**src/rtl/seq_adder_pkg.sv**
```systemverilog
// Shared types and helpers for the digit-serial adder.
package seq_adder_pkg;

    // Controller states: waiting for work, or stepping through the digits.
    typedef enum logic [0:0] {
        IDLE = 1'b0,
        ADD  = 1'b1
    } state_t;

    // Width of the digit counter: clog2(n) with a floor of one bit so a
    // single-digit configuration still has a legal counter register.
    function automatic int cnt_width(input int n);
        int w;
        w = $clog2(n);
        if (w < 1) begin
            w = 1;
        end else begin
            w = w;
        end
        return w;
    endfunction

endpackage

```
**src/rtl/seq_adder_digit_adder.sv**
```systemverilog
// Combinational DIGIT-bit ripple adder built from single-bit full-adder cells.
// This is the only carry chain in the datapath, so its length sets the clock.
module digit_adder
    import seq_adder_pkg::*;
#(
    parameter int DIGIT = 4
) (
    input  logic [DIGIT-1:0] a,
    input  logic [DIGIT-1:0] b,
    input  logic             ci,
    output logic [DIGIT-1:0] s,
    output logic             co
);

    logic [DIGIT:0] carry_s;

    assign carry_s[0] = ci;

    for (genvar i = 0; i < DIGIT; i++) begin : g_fa
        // One full-adder cell: sum bit plus generate/propagate carry.
        assign s[i]           = a[i] ^ b[i] ^ carry_s[i];
        assign carry_s[i + 1] = (a[i] & b[i]) | (carry_s[i] & (a[i] ^ b[i]));
    end

    assign co = carry_s[DIGIT];

endmodule

```
**src/rtl/seq_adder.sv**
```systemverilog
// Digit-serial adder: {cout,sum} = a + b + cin, DIGIT bits per clock, LSB
// first, with a start/ready/done handshake. Results are held on the ports
// until the next operation completes; partial results stay internal.
module seq_adder
    import seq_adder_pkg::*;
#(
    parameter int WIDTH = 16,
    parameter int DIGIT = 4
) (
    input  logic             clk,
    input  logic             rst,
    input  logic             start,
    input  logic [WIDTH-1:0] a,
    input  logic [WIDTH-1:0] b,
    input  logic             cin,
    output logic             ready,
    output logic [WIDTH-1:0] sum,
    output logic             cout,
    output logic             done
);

    localparam int N  = WIDTH / DIGIT;
    localparam int CW = cnt_width(N);

    // Reject configurations that cannot be split into whole digits.
    if ((WIDTH % DIGIT) != 0) begin : g_bad_width
        $error("seq_adder: WIDTH (%0d) must be a multiple of DIGIT (%0d)", WIDTH, DIGIT);
    end
    if ((DIGIT < 1) || (DIGIT > WIDTH)) begin : g_bad_digit
        $error("seq_adder: DIGIT (%0d) must lie in 1..WIDTH (%0d)", DIGIT, WIDTH);
    end

    state_t           state_r;
    logic [CW-1:0]    cnt_r;
    logic [WIDTH-1:0] a_sh_r;
    logic [WIDTH-1:0] b_sh_r;
    logic [WIDTH-1:0] res_r;
    logic             carry_r;

    logic [DIGIT-1:0] dig_s;
    logic             co_s;
    logic [WIDTH-1:0] dig_ext_s;
    logic [WIDTH-1:0] res_next_s;

    // The low digit of each operand shift register is the digit in flight.
    digit_adder #(
        .DIGIT (DIGIT)
    ) u_digit_adder (
        .a  (a_sh_r[DIGIT-1:0]),
        .b  (b_sh_r[DIGIT-1:0]),
        .ci (carry_r),
        .s  (dig_s),
        .co (co_s)
    );

    // Insert the new digit at the top of the result so that after N steps
    // the first (least significant) digit has reached bit 0.
    always_comb begin
        dig_ext_s                = '0;
        dig_ext_s[DIGIT-1:0]     = dig_s;
        res_next_s               = (res_r >> DIGIT) | (dig_ext_s << (WIDTH - DIGIT));
    end

    // Controller and datapath: accept, step through N digits, publish result.
    always_ff @(posedge clk or posedge rst) begin
        if (rst) begin
            state_r <= IDLE;
            ready   <= 1'b1;
            done    <= 1'b0;
            sum     <= '0;
            cout    <= 1'b0;
            cnt_r   <= '0;
            a_sh_r  <= '0;
            b_sh_r  <= '0;
            res_r   <= '0;
            carry_r <= 1'b0;
        end else begin
            done <= 1'b0;
            case (state_r)
                IDLE: begin
                    if (start) begin
                        state_r <= ADD;
                        ready   <= 1'b0;
                        a_sh_r  <= a;
                        b_sh_r  <= b;
                        carry_r <= cin;
                        res_r   <= '0;
                        cnt_r   <= '0;
                    end else begin
                        ready <= 1'b1;
                    end
                end
                ADD: begin
                    a_sh_r  <= a_sh_r >> DIGIT;
                    b_sh_r  <= b_sh_r >> DIGIT;
                    res_r   <= res_next_s;
                    carry_r <= co_s;
                    if (cnt_r == CW'(N - 1)) begin
                        state_r <= IDLE;
                        ready   <= 1'b1;
                        done    <= 1'b1;
                        sum     <= res_next_s;
                        cout    <= co_s;
                        cnt_r   <= '0;
                    end else begin
                        cnt_r <= cnt_r + CW'(1);
                    end
                end
                default: begin
                    state_r <= IDLE;
                    ready   <= 1'b1;
                    cnt_r   <= '0;
                end
            endcase
        end
    end

endmodule

```
**config.mk**
```make
export PLATFORM = asap7
export DESIGN_NAME = seq_adder
export DESIGN_NICKNAME = d
export VERILOG_FILES = /design/src/rtl/seq_adder_pkg.sv /design/src/rtl/seq_adder_digit_adder.sv /design/src/rtl/seq_adder.sv
export SDC_FILE = /design/constraint.sdc
export NUM_CORES = 1
export LEC_CHECK = 0
export BUFFER_PORTS_ARGS = -buffer_cell BUFx2_ASAP7_75t_R
export CAP_MARGIN = 40
export CORE_MARGIN = 1
export CORE_UTILIZATION = 25
export CORNER = BC
export DETAILED_ROUTE_END_ITERATION = 6
export MAX_ROUTING_LAYER = M5
export PLACE_DENSITY = 0.47
export SLEW_MARGIN = 5
export SYNTH_ARGS = -nofsm -noshare
export SYNTH_HDL_FRONTEND = slang
export SYNTH_SLANG_ARGS = --single-unit
```
**constraint.sdc**
```tcl
# times in ps, capacitances in fF
create_clock -name clk -period 586 [get_ports clk]
set_input_delay 117.2 -clock clk [delete_from_list [all_inputs] [get_ports clk]]
set_output_delay 117.2 -clock clk [all_outputs]
set_load 0.5 [all_outputs]
```
# Yosys cells after proc, flatten, opt, wreduce, memory -nomap -nowiden
# Cells that the tools add are included.
# word_totals
ff_bits	71
output_inout_bits	19
elab_cells	56
# op_classes
add_sub_neg	1
eq_ne	3
muxes	19
bitwise	22
reduce_logical	1
# ops
cell	count
16-bit one-hot mux with 2 select lines	3
16-bit two-way mux	3
12-bit by 16-bit OR with 16-bit output	1
1-bit AND	8
1-bit bitwise XOR	8
1-bit two-way mux	7
1-bit one-hot mux with 2 select lines	3
2-bit two-way mux	2
1-bit OR	4
2-bit one-hot mux with 2 select lines	1
2-bit by 1-bit adder with 2-bit output (second input constant)	1
2-bit equality test (second input constant)	1
2-bit by 1-bit != test with 1-bit output (second input constant)	1
2-bit != test (second input constant)	1
2-bit AND reduction	1
1-bit inverter	1

# Longest topological paths before layout
# Gate-level depths: netlist (run 1).
# depth
ltp_word	10
depth_mapped	10
mapped_depth_nobuf	10

# Hierarchy
# Synthesis (run 1) repeated with hierarchy kept, for this count alone.
# unflattened
cells_unflattened	297
hier_area_um2	46.991
# modules_own_cells
module	n_inst	cells_per_inst	area_per_inst_um2	seq_area_each_um2
seq_adder	1	285	45.592	25.398
digit_adder	1	12	1.400	0.000

# Worst setup path before layout (run 1)
# OpenSTA, ideal clock, no wires.
# synth_timing
path_kind	register to register
from	reg b_sh_r[0]
to	reg sum[15]
setup_ps	14.7
arrival_ps	213.0
t_required_ps	571.3
slack_ps	358.3
path_stages_with_launch	11
synth_period_minus_slack_ps	227.7
cell_sequence	DFFASRHQNx1 > INVx1 > FAx1 > INVx1 > FAx1 > INVx1 > FAx1 > INVx1 > FAx1 > NAND2x1 > OA21x2
# synth_between
elab_chain_cells	9
word_cells_on_any_way	10
cone_classes	bitwise: 10
# synth_rtl
item	line	text
start: declaration	seq_adder.sv:36	logic [WIDTH-1:0] b_sh_r;
start signal: assignment	seq_adder.sv:95	b_sh_r <= b_sh_r >> DIGIT;
1-bit bitwise XOR	seq_adder_digit_adder.sv:22	assign carry_s[i + 1] = (a[i] & b[i]) | (carry_s[i] & (a[i] ^ b[i]));
1-bit AND	seq_adder_digit_adder.sv:22	
1-bit OR *	seq_adder_digit_adder.sv:22	
1-bit AND *	seq_adder_digit_adder.sv:22	
1-bit OR *	seq_adder_digit_adder.sv:22	
1-bit AND *	seq_adder_digit_adder.sv:22	
1-bit OR *	seq_adder_digit_adder.sv:22	
1-bit bitwise XOR *	seq_adder_digit_adder.sv:21	assign s[i] = a[i] ^ b[i] ^ carry_s[i];
12-bit by 16-bit OR with 16-bit output *	seq_adder.sv:61	res_next_s = (res_r >> DIGIT) | (dig_ext_s << (WIDTH - DIGIT));
end signal: assignment	seq_adder.sv:102	sum <= res_next_s;
end: declaration	seq_adder.sv:17	output logic [WIDTH-1:0] sum,
# Every way passes the cells marked *; elsewhere a longest branch is shown, timed or not.
# A chain may end at the register's enable or synchronous reset.

# Worst setup path in the final report (run 1)
# Ends and elaborated chain as after synthesis.

==> results_tabular.tex, run 1 <==
\begin{tabular}{lr}
\hline
Metric & Value \\
\hline
\multicolumn{2}{l}{\textbf{CTS}} \\
\quad Clock tree from TritonCTS & done \\
\quad Post CTS Setup Buffer Count & 0 \\
\quad Maximum level of the CTS H-tree & 3 \\
\quad Deepest clock path buffer count & 2 \\
\quad Count of clock tree sinks & 67 \\
\quad Clock buffer count from CTS & 9 \\
\quad \# hold bufs at CTS & 0 \\
\quad Resize count post-CTS & 0 \\
\quad Clock Root Buffer & BUFx4\_ASAP7\_75t\_R \\
\quad Insertion delay to the later sink of the worst-skew pair & 47 ps \\
\quad Clock transition at path regs & roughly 16 ps \\
\multicolumn{2}{l}{\textbf{Floorplan}} \\
\quad Core outline area & about 180 µm² \\
\quad Die span in x & about 16 µm \\
\quad Height of the die & around 16 µm \\
\quad Cell Rows & 50 \\
\quad Number of placed I/O pins & 55 \\
\quad Die ar. & $\sim$250 µm² \\
\quad Effective utilization at floorplan & 0.254 \\
\multicolumn{2}{l}{\textbf{Pwr}} \\
\quad Worst ir drop on vdd & between 0.002 and 0.003 V \\
\quad Leak Pwr & 24.8 nW \\
\quad Power per cell area & $\sim$15,000 nW/µm² \\
\multicolumn{2}{l}{\textbf{Worst setup path}} \\
\quad Worst reg2reg path endpoint & sum[15] \\
\quad Startpoint kind of the worst setup timing path & register \\
\quad CP required & between 600 and 700 ps \\
\quad Launching point of the worst reg2reg path & b\_sh\_r[0] \\
\quad Worst Path Max Fanout & 2 \\
\quad Register-to-register path setup slack & between 300 and 400 ps \\
\quad Data arrival time of the critical path & about 280 ps \\
\quad Kind of critical path & register to register \\
\quad Reg2Reg Depth & 10 \\
\quad Sort of element at the end of the critical path & register \\
\multicolumn{2}{l}{\textbf{Cells and area}} \\
\quad Leading cell types in the layout, fill and taps excluded & 67 x DFFASRHQNx1\_ASAP7\_75t\_R, 67 x TIEHIx1\_ASAP7\_75t\_R, 54 x BUFx2\_ASAP7\_75t\_R \\
\quad P\&R area growth vs syn & 22.1\% \\
\quad Number of nets in the final layout & 440 \\
\quad Combined area of the multi-input logic cells & approximately 17 µm² \\
\quad Number of fillers in the final layout & 881 \\
\quad Fraction of layout instances using a drive strength above 1 & 0.322 \\
\quad Diode count & 0 \\
\quad Sequential standard cell area & approximately 25 µm² \\
\multicolumn{2}{l}{\textbf{Placement}} \\
\quad Total of buffers placed on input and output ports & 54 \\
\quad Detailed placer's ending HPWL & slightly above 600 µm \\
\quad Routability Congestion & 0.537 \\
\quad Pre-CTS setup slack & approximately 300 ps \\
\multicolumn{2}{l}{\textbf{Timing}} \\
\quad Setup-failing EPs final & 0 \\
\quad Setup repair after global routing missed its margin & false \\
\quad Final setup TNS & 0 ps \\
\quad Slew at the pin closest to its max-slew limit & about 140 ps \\
\quad Min setup slack post-route & 335 ps \\
\quad Clock Skew & 2.64 ps \\
\quad Maximum clock frequency & between 3 and 4 GHz \\
\quad Max transition margin & 0.556 \\
\quad Final count of pins violating max slew & 0 \\
\quad Final critical-path share of the clock period & 0.429 \\
\quad Period minus WS final & between 200 and 300 ps \\
\quad Final Hold Fails & 0 \\
\multicolumn{2}{l}{\textbf{Hold path}} \\
\quad Worst Hold Path Cells & 1 \\
\quad Worst hold path type & register to register \\
\quad Hold EP & b\_sh\_r[4] \\
\quad Hold Startpoint & b\_sh\_r[8] \\
\multicolumn{2}{l}{\textbf{Synthesis}} \\
\quad Count of cell types in the netlist & 21 \\
\quad Average footprint of a synthesized cell & 0.164 µm² \\
\quad Most area-hungry cell type in the Yosys netlist & DFFASRHQNx1\_ASAP7\_75t\_R \\
\quad Async set or reset register ratio after synthesis & 1.00 \\
\quad Post-Syn Instances & 285 \\
\quad Share of the synthesized area in the top cell type & 0.544 \\
\quad Dominant cells by area after synthesis & DFFASRHQNx1\_ASAP7\_75t\_R 54\%, NAND2x1\_ASAP7\_75t\_R 9.4\%, OA211x2\_ASAP7\_75t\_R 8.5\%, AOI21x1\_ASAP7\_75t\_R 6.5\%, OA21x2\_ASAP7\_75t\_R 3.7\% \\
\quad Total standard cell area after synthesis & approximately 47 µm² \\
\quad Count of warnings emitted by yosys & 1 \\
\quad Dominant register cell in the synthesized netlist & DFFASRHQNx1\_ASAP7\_75t\_R \\
\quad Seq cells post-synth & between 60 and 70 \\
\quad Fraction of the yosys area taken by sequential cells & 0.544 \\
\multicolumn{2}{l}{\textbf{Detailed routing}} \\
\quad Via count & around 2,900 \\
\quad DRC violations left & 0 \\
\quad Final ANT Viol Nets & 0 \\
\quad Number of iterations in the first detailed-routing pass & 3 \\
\quad M4 WL & a little over 70 µm \\
\quad Ratio of routed vias to standard cells & between 5 and 6 \\
\quad Routed wire per std cell & between 1.5 and 2 µm \\
\quad Sum of routed wire segments on M2 & between 300 and 400 µm \\
\quad Starting DRT DRC Count & between 40 and 50 \\
\quad Wire length after detailed routing & 868 µm \\
\quad M3 Wirelength & 384 µm \\
\multicolumn{2}{l}{\textbf{Run status}} \\
\quad Status & finished clean \\
\multicolumn{2}{l}{\textbf{Global routing}} \\
\quad Gr usage total & 0.0598 \\
\quad Pin count of the biggest net entering global routing & 50 \\
\quad Wire length of the first global-routing pass & 1400 µm \\
\quad GRT overflow & 0 \\
\quad Vias in the first global route & 2,762 \\
\multicolumn{2}{l}{\textbf{Job}} \\
\quad Max-capacitance violation count & 0 \\
\hline
\end{tabular}
-- flip-flops by register name, summed over array words and instances, names as in the netlist --
signal and count:
a_sh_r 16, b_sh_r 16, sum 16, res_r 12, cnt_r 2, carry_r 1, cout 1, done 1
ready 1, state_r 1
-- how the worst max path moves through the flow --
stage,slack [ps],depth (start not counted),start,to
after global routing,324,10,b_sh_r[0],sum[15]
after CTS,333,10,b_sh_r[0],sum[15]
after floorplan,292,1,rst,ready
after detailed placement,299,5,start,cnt_r[1]
final,335,10,b_sh_r[0],sum[15]
after global placement,274,4,start,cnt_r[1]
-- critical path, cell delays in order, from the launching register on --
cell and delay [ps]:
DFFASRHQNx1_ASAP7_75t_R 43, INVx1_ASAP7_75t_R 13, FAx1_ASAP7_75t_R 18, INVx1_ASAP7_75t_R 12, FAx1_ASAP7_75t_R 17, INVx1_ASAP7_75t_R 12, FAx1_ASAP7_75t_R 17, INVx1_ASAP7_75t_R 12
FAx1_ASAP7_75t_R 55, NAND2x1_ASAP7_75t_R 20, OA21x2_ASAP7_75t_R 19
-- per-layer routing --
metal  vias to the layer above  part of all wire  track usage
M2                        1640              0.43        0.105
M6                           0                 0            -
M1                        1095                 -            -
M7                           -                 0            -
M3                         115              0.44       0.0792
M4                          28             0.082       0.0277
M5                           0             0.041       0.0156
-- final cells by class --
type                            instances  area share
Tap cell                              100      0.0512
Multi-Input combinational cell        162       0.305
Timing Repair Buffer                   58      0.0834
Tie cell                               67      0.0514
Inverter                               35      0.0279
Sequential cell                        67       0.446
Clock buffer                           15      0.0356
-- through the flow --
stage	hold WS, ps	total power (W)	instance area (µm²)	std cells	utilization
after global routing	38.2	0.000862	57.0	504	0.310
after CTS	36.9	0.000835	57.0	504	0.310
after floorplan	37.2	0.000636	49.6	351	-
after global placement	38.1	0.000688	54.3	487	0.296
after detailed placement	38.4	0.000693	54.9	489	0.299
final	36.8	0.000826	57.0	504	0.310
-- logic make-up (layout without fill, tap and decap cells) --
group | Yosys count | count (layout) | synth area share
adder cells (fa/ha/maj) | 4 | 4 | 0.0175
AO/OA/AOI/OAI | 92 | 92 | 0.226
AND/OR/NAND/NOR | 66 | 66 | 0.128
flip-flops | 67 | 67 | 0.544
other | 1 | 67 | 0.000937
buffers and inverters | 55 | 108 | 0.0831
-- Yosys cell counts (4+ instances only) --
cell type,n
DFFASRHQNx1_ASAP7_75t_R,67
NAND2x1_ASAP7_75t_R,50
INVx1_ASAP7_75t_R,34
OA211x2_ASAP7_75t_R,34
AOI21x1_ASAP7_75t_R,26
OA21x2_ASAP7_75t_R,17
OAI21x1_ASAP7_75t_R,13
OR3x1_ASAP7_75t_R,12
BUFx2_ASAP7_75t_R,6
BUFx3_ASAP7_75t_R,6
BUFx6f_ASAP7_75t_R,4
FAx1_ASAP7_75t_R,4
-- where the power goes --
group	switching, W	internal, W
combinational	0.000175	0.000165
clock	0.0000579	0.0000860
sequential	0.0000554	0.000287
(Power assumes the default switching activity.)
==> inputs of run 2 (changes only) <==
Settings changed: PLACE_DENSITY 0.47 to 0.49.
Clock period 586 ps to 225 ps, I/O delays scaled along.
==> run 2 against run 1 <==
Compared with the run above: the run now ends with negative setup slack unresolved; die area stayed put; sequential share of layout area decreased by 0.29 points; setup slack got worse by 340 ps; utilization increased by 0.21 points; cell count increased by 2.2%; hold slack got worse by 21 ps; fmax is 8.3% higher; combinational power increased to 2.7 times the previous value; wire length up 3.6%; largest power group is now combinational cells; critical path depth increased by 1; clock skew fell by 0.089 ps.
==> results_tabular.tex, run 2 (synthesis results as in run 1) <==
\begin{tabular}{lr}
\hline
Metric & Value \\
\hline
\multicolumn{2}{l}{\textbf{Worst setup path}} \\
\quad Startpoint kind of the worst setup timing path & register \\
\quad Launching point of the worst reg2reg path & b\_sh\_r[0] \\
\quad Kind of critical path & register to register \\
\quad Worst Path Max Fanout & 2 (unchanged) \\
\quad Sort of element at the end of the critical path & register \\
\quad CP required & 257 ps (-361 ps) \\
\quad Data arrival time of the critical path & 264 ps (-19 ps) \\
\quad Start point of the critical path & b\_sh\_r[0] \\
\multicolumn{2}{l}{\textbf{Cells and area}} \\
\quad Fraction of layout instances using a drive strength above 1 & 0.342 (+0.0204) \\
\quad Number of fillers in the final layout & 857 (-2.7\%) \\
\quad Diode count & 0 (unchanged) \\
\quad Largest regs & a\_sh\_r x16, b\_sh\_r x16, sum x16 \\
\quad P\&R area growth vs syn & 22.9\% \\
\quad Number of nets in the final layout & 451 (+2.5\%) \\
\quad Leading cell types in the layout, fill and taps excluded & 67 x DFFASRHQNx1\_ASAP7\_75t\_R, 67 x TIEHIx1\_ASAP7\_75t\_R, 56 x BUFx2\_ASAP7\_75t\_R \\
\multicolumn{2}{l}{\textbf{Detailed routing}} \\
\quad Ratio of routed vias to standard cells & 5.77 (+0.96\%) \\
\quad Via count & 2,969 (+3.2\%) \\
\quad Routed wire per std cell & 1.75 µm (+1.4\%) \\
\quad M3 Wirelength & 432 µm (+13\%) \\
\quad Sum of routed wire segments on M2 & 374 µm (-0.53\%) \\
\quad Wire length after detailed routing & 899 µm (+3.6\%) \\
\quad Number of iterations in the first detailed-routing pass & 2 (-1) \\
\quad Final ANT Viol Nets & 0 (unchanged) \\
\quad DRC violations left & 0 (unchanged) \\
\quad Starting DRT DRC Count & 37 (-20\%) \\
\quad M4 WL & 68 µm (-4.2\%) \\
\multicolumn{2}{l}{\textbf{Timing}} \\
\quad Clock Skew & 2.55 ps (-0.0890 ps) \\
\quad Final Hold Fails & 0 (unchanged) \\
\quad Slew at the pin closest to its max-slew limit & 90.0 ps (-52.2 ps) \\
\quad Maximum clock frequency & 4.31 GHz (+8.3\%) \\
\quad Final count of pins violating max slew & 0 (unchanged) \\
\quad Setup-failing EPs final & 2 (+2) \\
\quad Max transition margin & 0.719 (+0.163) \\
\quad Final critical-path share of the clock period & 1.03 (+0.602) \\
\quad Setup repair after global routing missed its margin & true \\
\quad Period minus WS final & 232 ps (-19.3 ps) \\
\quad Min setup slack post-route & -6.80 ps (-342 ps) \\
\quad Final setup TNS & -10.2 ps (-10.2 ps) \\
\multicolumn{2}{l}{\textbf{CTS}} \\
\quad Clock buffer count from CTS & 9 (unchanged) \\
\quad Deepest clock path buffer count & 2 (unchanged) \\
\quad Clock Root Buffer & BUFx4\_ASAP7\_75t\_R \\
\quad Clock tree from TritonCTS & done \\
\quad Clock transition at path regs & 16 ps (about the same) \\
\quad Maximum level of the CTS H-tree & 3 (unchanged) \\
\quad Insertion delay to the later sink of the worst-skew pair & 46 ps (about the same) \\
\quad Count of clock tree sinks & 67 (unchanged) \\
\multicolumn{2}{l}{\textbf{Floorplan}} \\
\quad Number of placed I/O pins & 55 (unchanged) \\
\quad Effective utilization at floorplan & 0.254 (unchanged) \\
\quad Cell Rows & 50 (unchanged) \\
\quad Die ar. & 245 µm² (unchanged) \\
\quad Height of the die & 15.7 µm (unchanged) \\
\quad Die span in x & 15.7 µm (unchanged) \\
\quad Core outline area & 184 µm² (unchanged) \\
\multicolumn{2}{l}{\textbf{Placement}} \\
\quad Total of buffers placed on input and output ports & 54 (unchanged) \\
\quad Pre-CTS setup slack & -6.63 ps (-306 ps) \\
\quad Detailed placer's ending HPWL & 633 µm (+3.7\%) \\
\quad Routability Congestion & 0.541 (+0.71\%) \\
\multicolumn{2}{l}{\textbf{Run status}} \\
\quad Status & complete, but fails checks \\
\quad Failing checks & negative setup slack \\
\multicolumn{2}{l}{\textbf{Pwr}} \\
\quad Power per cell area & 37,800 nW/µm² (+160\%) \\
\quad Leak Pwr & 25.0 nW (+0.61\%) \\
\quad Worst ir drop on vdd & 0.00645 V (+150\%) \\
\multicolumn{2}{l}{\textbf{Hold path}} \\
\quad Worst hold path type & input port to async pin \\
\multicolumn{2}{l}{\textbf{Global routing}} \\
\quad GRT overflow & 0 (unchanged) \\
\quad Vias in the first global route & 2,870 (+3.9\%) \\
\quad Pin count of the biggest net entering global routing & 45 (-10\%) \\
\quad Wire length of the first global-routing pass & 1450 µm (+3.9\%) \\
\quad Gr usage total & 0.0615 (+0.00174) \\
\multicolumn{2}{l}{\textbf{Job}} \\
\quad Max-capacitance violation count & 0 (unchanged) \\
\hline
\end{tabular}
run 2: final cells by class:
cell class              count  area (µm²)  share of cell area
flip-flops and latches     67        25.4               0.443
multi-input cells         162        17.4               0.303
repair buffers             69        5.42              0.0946
tie cells                  67        2.93              0.0511
well taps                 100        2.92              0.0509
clock buffers              14        1.65              0.0287
inverters                  35        1.60              0.0280
clock inverters             1      0.0729             0.00127
run 2: power breakdown:
| group | switching, W | total [W] | internal (W) |
|---|---|---|---|
| sequential | 0.000153 | 0.000901 | 0.000748 |
| combinational | 0.000459 | 0.000932 | 0.000473 |
| clock | 0.000154 | 0.000332 | 0.000178 |
run 2: critical path: stages, from the launching register on:
cell and delay, ps:
DFFASRHQNx1_ASAP7_75t_R 46, INVx2_ASAP7_75t_R 9, FAx1_ASAP7_75t_R 17, INVx1_ASAP7_75t_R 12
FAx1_ASAP7_75t_R 16, INVx1_ASAP7_75t_R 12, FAx1_ASAP7_75t_R 16, INVx1_ASAP7_75t_R 12
FAx1_ASAP7_75t_R 36, BUFx3_ASAP7_75t_R 17, NAND2x1_ASAP7_75t_R 7, OA21x2_ASAP7_75t_R 17
run 2: final timing paths:
check	endpoint	slack, ps	cells after the start
worst max-delay path	sum[15]	-7	11
worst min-delay path	sum[5]	16	2
worst max register to register	sum[15]	-7	11
worst min register to register	a_sh_r[7]	38	1
max in group asynchronous	a_sh_r[2]	149	3
min in group clk	b_sh_r[15]	16	2
run 2: through the flow:
step	hold slack [ps]	power, W	instance area (µm²)	cells	util
floorplan	37.2	0.00166	49.6	351	-
global placement	37.7	0.00182	55.4	498	0.302
detailed placement	38.6	0.00183	55.4	498	0.302
CTS	14.8	0.00217	57.2	514	0.312
global route	13.6	0.00226	57.3	515	0.312
finish	16.1	0.00217	57.3	515	0.312
run 2: per-layer routing:
metal	vias up	track usage	part of all wire
M7	-	-	0
M6	0	-	0
M5	0	0.0127	0.026
M4	27	0.0213	0.076
M3	133	0.0898	0.48
M2	1692	0.108	0.42
M1	1117	-	-
run 2: what timing repair did:
item | in CTS | in global routing
resized for setup | 0 | 1
endpoints found under the setup margin | 2 | 2
setup buffers | 1 | 1
pin swaps | 1 | 0
hold buffers | 0 | 0
==> inputs of run 3 (changes only) <==
Settings changed: RECOVER_POWER set to 25, SETUP_SLACK_MARGIN set to 5.0.
==> run 3 against run 2 <==
Compared with the run above: the flow still finishes with violations (negative setup slack); die area unchanged; critical path type unchanged; critical path depth decreased by 1; setup slack improved by 0.88 ps; combinational power about the same; utilization increased by 0.095 points; critical endpoint unchanged; register-to-register slack about the same.
==> results_tabular.tex, run 3 (synthesis results as in run 1) <==
\begin{tabular}{lr}
\hline
Metric & Value \\
\hline
\multicolumn{2}{l}{\textbf{Detailed routing}} \\
\quad M3 Wirelength & 414 µm (-4.2\%) \\
\quad Starting DRT DRC Count & 56 (+51\%) \\
\quad Sum of routed wire segments on M2 & 356 µm (-4.8\%) \\
\quad Number of iterations in the first detailed-routing pass & 4 (+2) \\
\quad Routed wire per std cell & 1.69 µm (-3.1\%) \\
\quad Via count & 2,918 (-1.7\%) \\
\quad DRC violations left & 0 (unchanged) \\
\quad M4 WL & 71 µm (+4.4\%) \\
\quad Final ANT Viol Nets & 0 (unchanged) \\
\quad Ratio of routed vias to standard cells & 5.67 (-1.7\%) \\
\quad Wire length after detailed routing & 871 µm (-3.1\%) \\
\multicolumn{2}{l}{\textbf{Floorplan}} \\
\quad Die ar. & 245 µm² (unchanged) \\
\quad Die span in x & 15.7 µm (unchanged) \\
\quad Number of placed I/O pins & 55 (unchanged) \\
\quad Core outline area & 184 µm² (unchanged) \\
\quad Height of the die & 15.7 µm (unchanged) \\
\quad Effective utilization at floorplan & 0.254 (unchanged) \\
\quad Cell Rows & 50 (unchanged) \\
\multicolumn{2}{l}{\textbf{Timing}} \\
\quad Period minus WS final & 231 ps (-0.883 ps) \\
\quad Final count of pins violating max slew & 0 (unchanged) \\
\quad Setup-failing EPs final & 2 (unchanged) \\
\quad Min setup slack post-route & -5.92 ps (+0.883 ps) \\
\quad Max transition margin & 0.556 (-0.162) \\
\quad Clock Skew & 3.22 ps (+0.666 ps) \\
\quad Min Hold Slack & 15.8 ps (-0.258 ps) \\
\quad Setup repair after global routing missed its margin & true \\
\quad Final critical-path share of the clock period & 1.03 (-0.00392) \\
\quad Maximum clock frequency & 4.33 GHz (+0.38\%) \\
\quad Final Hold Fails & 0 (unchanged) \\
\quad Slew at the pin closest to its max-slew limit & 142 ps (+52.0 ps) \\
\multicolumn{2}{l}{\textbf{Pwr}} \\
\quad Worst ir drop on vdd & 0.00619 V (-4.1\%) \\
\quad Leak Pwr & 25.1 nW (+0.74\%) \\
\quad Power per cell area & 38,100 nW/µm² (+1.0\%) \\
\multicolumn{2}{l}{\textbf{CTS}} \\
\quad Clock transition at path regs & 17 ps (about the same) \\
\quad Deepest clock path buffer count & 2 (unchanged) \\
\quad Clock Root Buffer & BUFx4\_ASAP7\_75t\_R \\
\quad Clock tree from TritonCTS & done \\
\quad Insertion delay to the later sink of the worst-skew pair & 47 ps (about the same) \\
\quad Clock buffer count from CTS & 9 (unchanged) \\
\quad \# hold bufs at CTS & 0 (unchanged) \\
\quad Count of clock tree sinks & 67 (unchanged) \\
\quad Maximum level of the CTS H-tree & 3 (unchanged) \\
\multicolumn{2}{l}{\textbf{Job}} \\
\quad Max-capacitance violation count & 0 (unchanged) \\
\multicolumn{2}{l}{\textbf{Cells and area}} \\
\quad Number of fillers in the final layout & 882 (+2.9\%) \\
\quad P\&R area growth vs syn & 23.2\% \\
\quad Post-route design area & 57.5 µm² (+0.31\%) \\
\quad Leading cell types in the layout, fill and taps excluded & 67 x DFFASRHQNx1\_ASAP7\_75t\_R, 67 x TIEHIx1\_ASAP7\_75t\_R, 58 x BUFx2\_ASAP7\_75t\_R \\
\quad Diode count & 0 (unchanged) \\
\quad Number of nets in the final layout & 450 (-0.22\%) \\
\quad Largest regs & a\_sh\_r x16, b\_sh\_r x16, sum x16 \\
\quad Fraction of layout instances using a drive strength above 1 & 0.340 (-0.00241) \\
\multicolumn{2}{l}{\textbf{Worst setup path}} \\
\quad Startpoint kind of the worst setup timing path & register \\
\quad Cell-by-cell listing of the critical path & INVx1 > FAx1 > INVx1 > FAx1 > INVx1 > FAx1 > INVx1 > FAx1 > NAND2x1 > OA21x2 \\
\quad Worst Path Max Fanout & 2 (unchanged) \\
\quad Slowest Stage Delay on Critical Path & 44 ps (about the same) \\
\quad Data arrival time of the critical path & 263 ps (about the same) \\
\quad Kind of critical path & register to register \\
\quad Family of cells with the greatest summed delay on the critical path & adder cells \\
\quad Buf+Inv Stages, Crit Path & 4 (-1) \\
\quad CP required & 257 ps (about the same) \\
\quad Slowest stage cell on the critical path & FAx1\_ASAP7\_75t\_R \\
\quad Sort of element at the end of the critical path & register \\
\multicolumn{2}{l}{\textbf{Global routing}} \\
\quad GRT overflow & 0 (unchanged) \\
\quad Wire length of the first global-routing pass & 1430 µm (-1.2\%) \\
\quad Pin count of the biggest net entering global routing & 45 (unchanged) \\
\quad Gr usage total & 0.0608 (-0.000798) \\
\quad Vias in the first global route & 2,826 (-1.5\%) \\
\multicolumn{2}{l}{\textbf{Run status}} \\
\quad Failing checks & negative setup slack \\
\quad Status & complete, but fails checks \\
\multicolumn{2}{l}{\textbf{Placement}} \\
\quad Total of buffers placed on input and output ports & 54 (unchanged) \\
\quad Detailed placer's ending HPWL & 621 µm (-1.8\%) \\
\quad Routability Congestion & 0.543 (+0.46\%) \\
\quad Placed Area & 55.4 µm² (about the same) \\
\multicolumn{2}{l}{\textbf{Hold path}} \\
\quad Worst hold path type & input port to register \\
\hline
\end{tabular}
==> run 3: metal layers <==
metal	part of all wire	GRT usage
M3	0.48	0.0851
M4	0.082	0.0224
M7	0	-
M6	0	-
M2	0.41	0.107
M5	0.032	0.0152
==> run 3: metrics by stage <==
stage | util | setup slack, ps | std cells | total power [W] | TNS, ps
5_1_grt | 0.313 | -16.8 | 515 | 0.00229 | -32.4
3_3_place_gp | 0.302 | -3.50 | 497 | 0.00182 | -6.73
3_5_place_dp | 0.302 | -8.22 | 497 | 0.00183 | -15.7
2_1_floorplan | - | -1.51 | 351 | 0.00166 | -1.51
6_report | 0.313 | -5.92 | 515 | 0.00219 | -10.9
4_1_cts | 0.313 | -9.70 | 514 | 0.00220 | -18.3
==> run 3: final cells by class <==
cell class | instances | area (µm²) | area share
sequential | 67 | 25.4 | 0.442
multi-input combinational | 162 | 17.4 | 0.302
timing repair buffer | 68 | 5.38 | 0.0935
tie | 67 | 2.93 | 0.0510
tap | 100 | 2.92 | 0.0507
clock buffer | 16 | 1.95 | 0.0340
inverter | 35 | 1.59 | 0.0276
==> run 3: worst paths after layout <==
path	depth (start not counted)	end	startpoint	slack, ps
max	10	sum[15]	a_sh_r[0]	-6
min in group asynchronous	2	a_sh_r[11]	rst	27
min reg2reg	1	a_sh_r[0]	a_sh_r[4]	38
max in group asynchronous	3	sum[2]	rst	111
min	2	a_sh_r[13]	a[13]	16
max reg2reg	10	sum[15]	a_sh_r[0]	-6
==> run 3: worst reg2reg max path, stage delays in order, from the launching register on <==
cell and delay, ps:
DFFASRHQNx1_ASAP7_75t_R 44, INVx1_ASAP7_75t_R 12, FAx1_ASAP7_75t_R 17, INVx1_ASAP7_75t_R 12
FAx1_ASAP7_75t_R 17, INVx1_ASAP7_75t_R 12, FAx1_ASAP7_75t_R 17, INVx1_ASAP7_75t_R 12
FAx1_ASAP7_75t_R 44, NAND2x1_ASAP7_75t_R 14, OA21x2_ASAP7_75t_R 17
==> run 3: where the power goes <==
| part | switching, W | leakage, nW | internal (W) |
|---|---|---|---|
| clock | 0.000152 | 1.58 | 0.000211 |
| sequential | 0.000152 | 7.76 | 0.000748 |
| combinational | 0.000458 | 15.8 | 0.000472 |
| total | 0.000763 | 25.1 | 0.00143 |
==> run 3: repair_timing <==
action                     4_1_cts  5_1_grt
pin swaps                        1        0
cloned                           0        0
setup buffers                    1        1
resized for setup                0        1
setup endpoints to repair        2        3
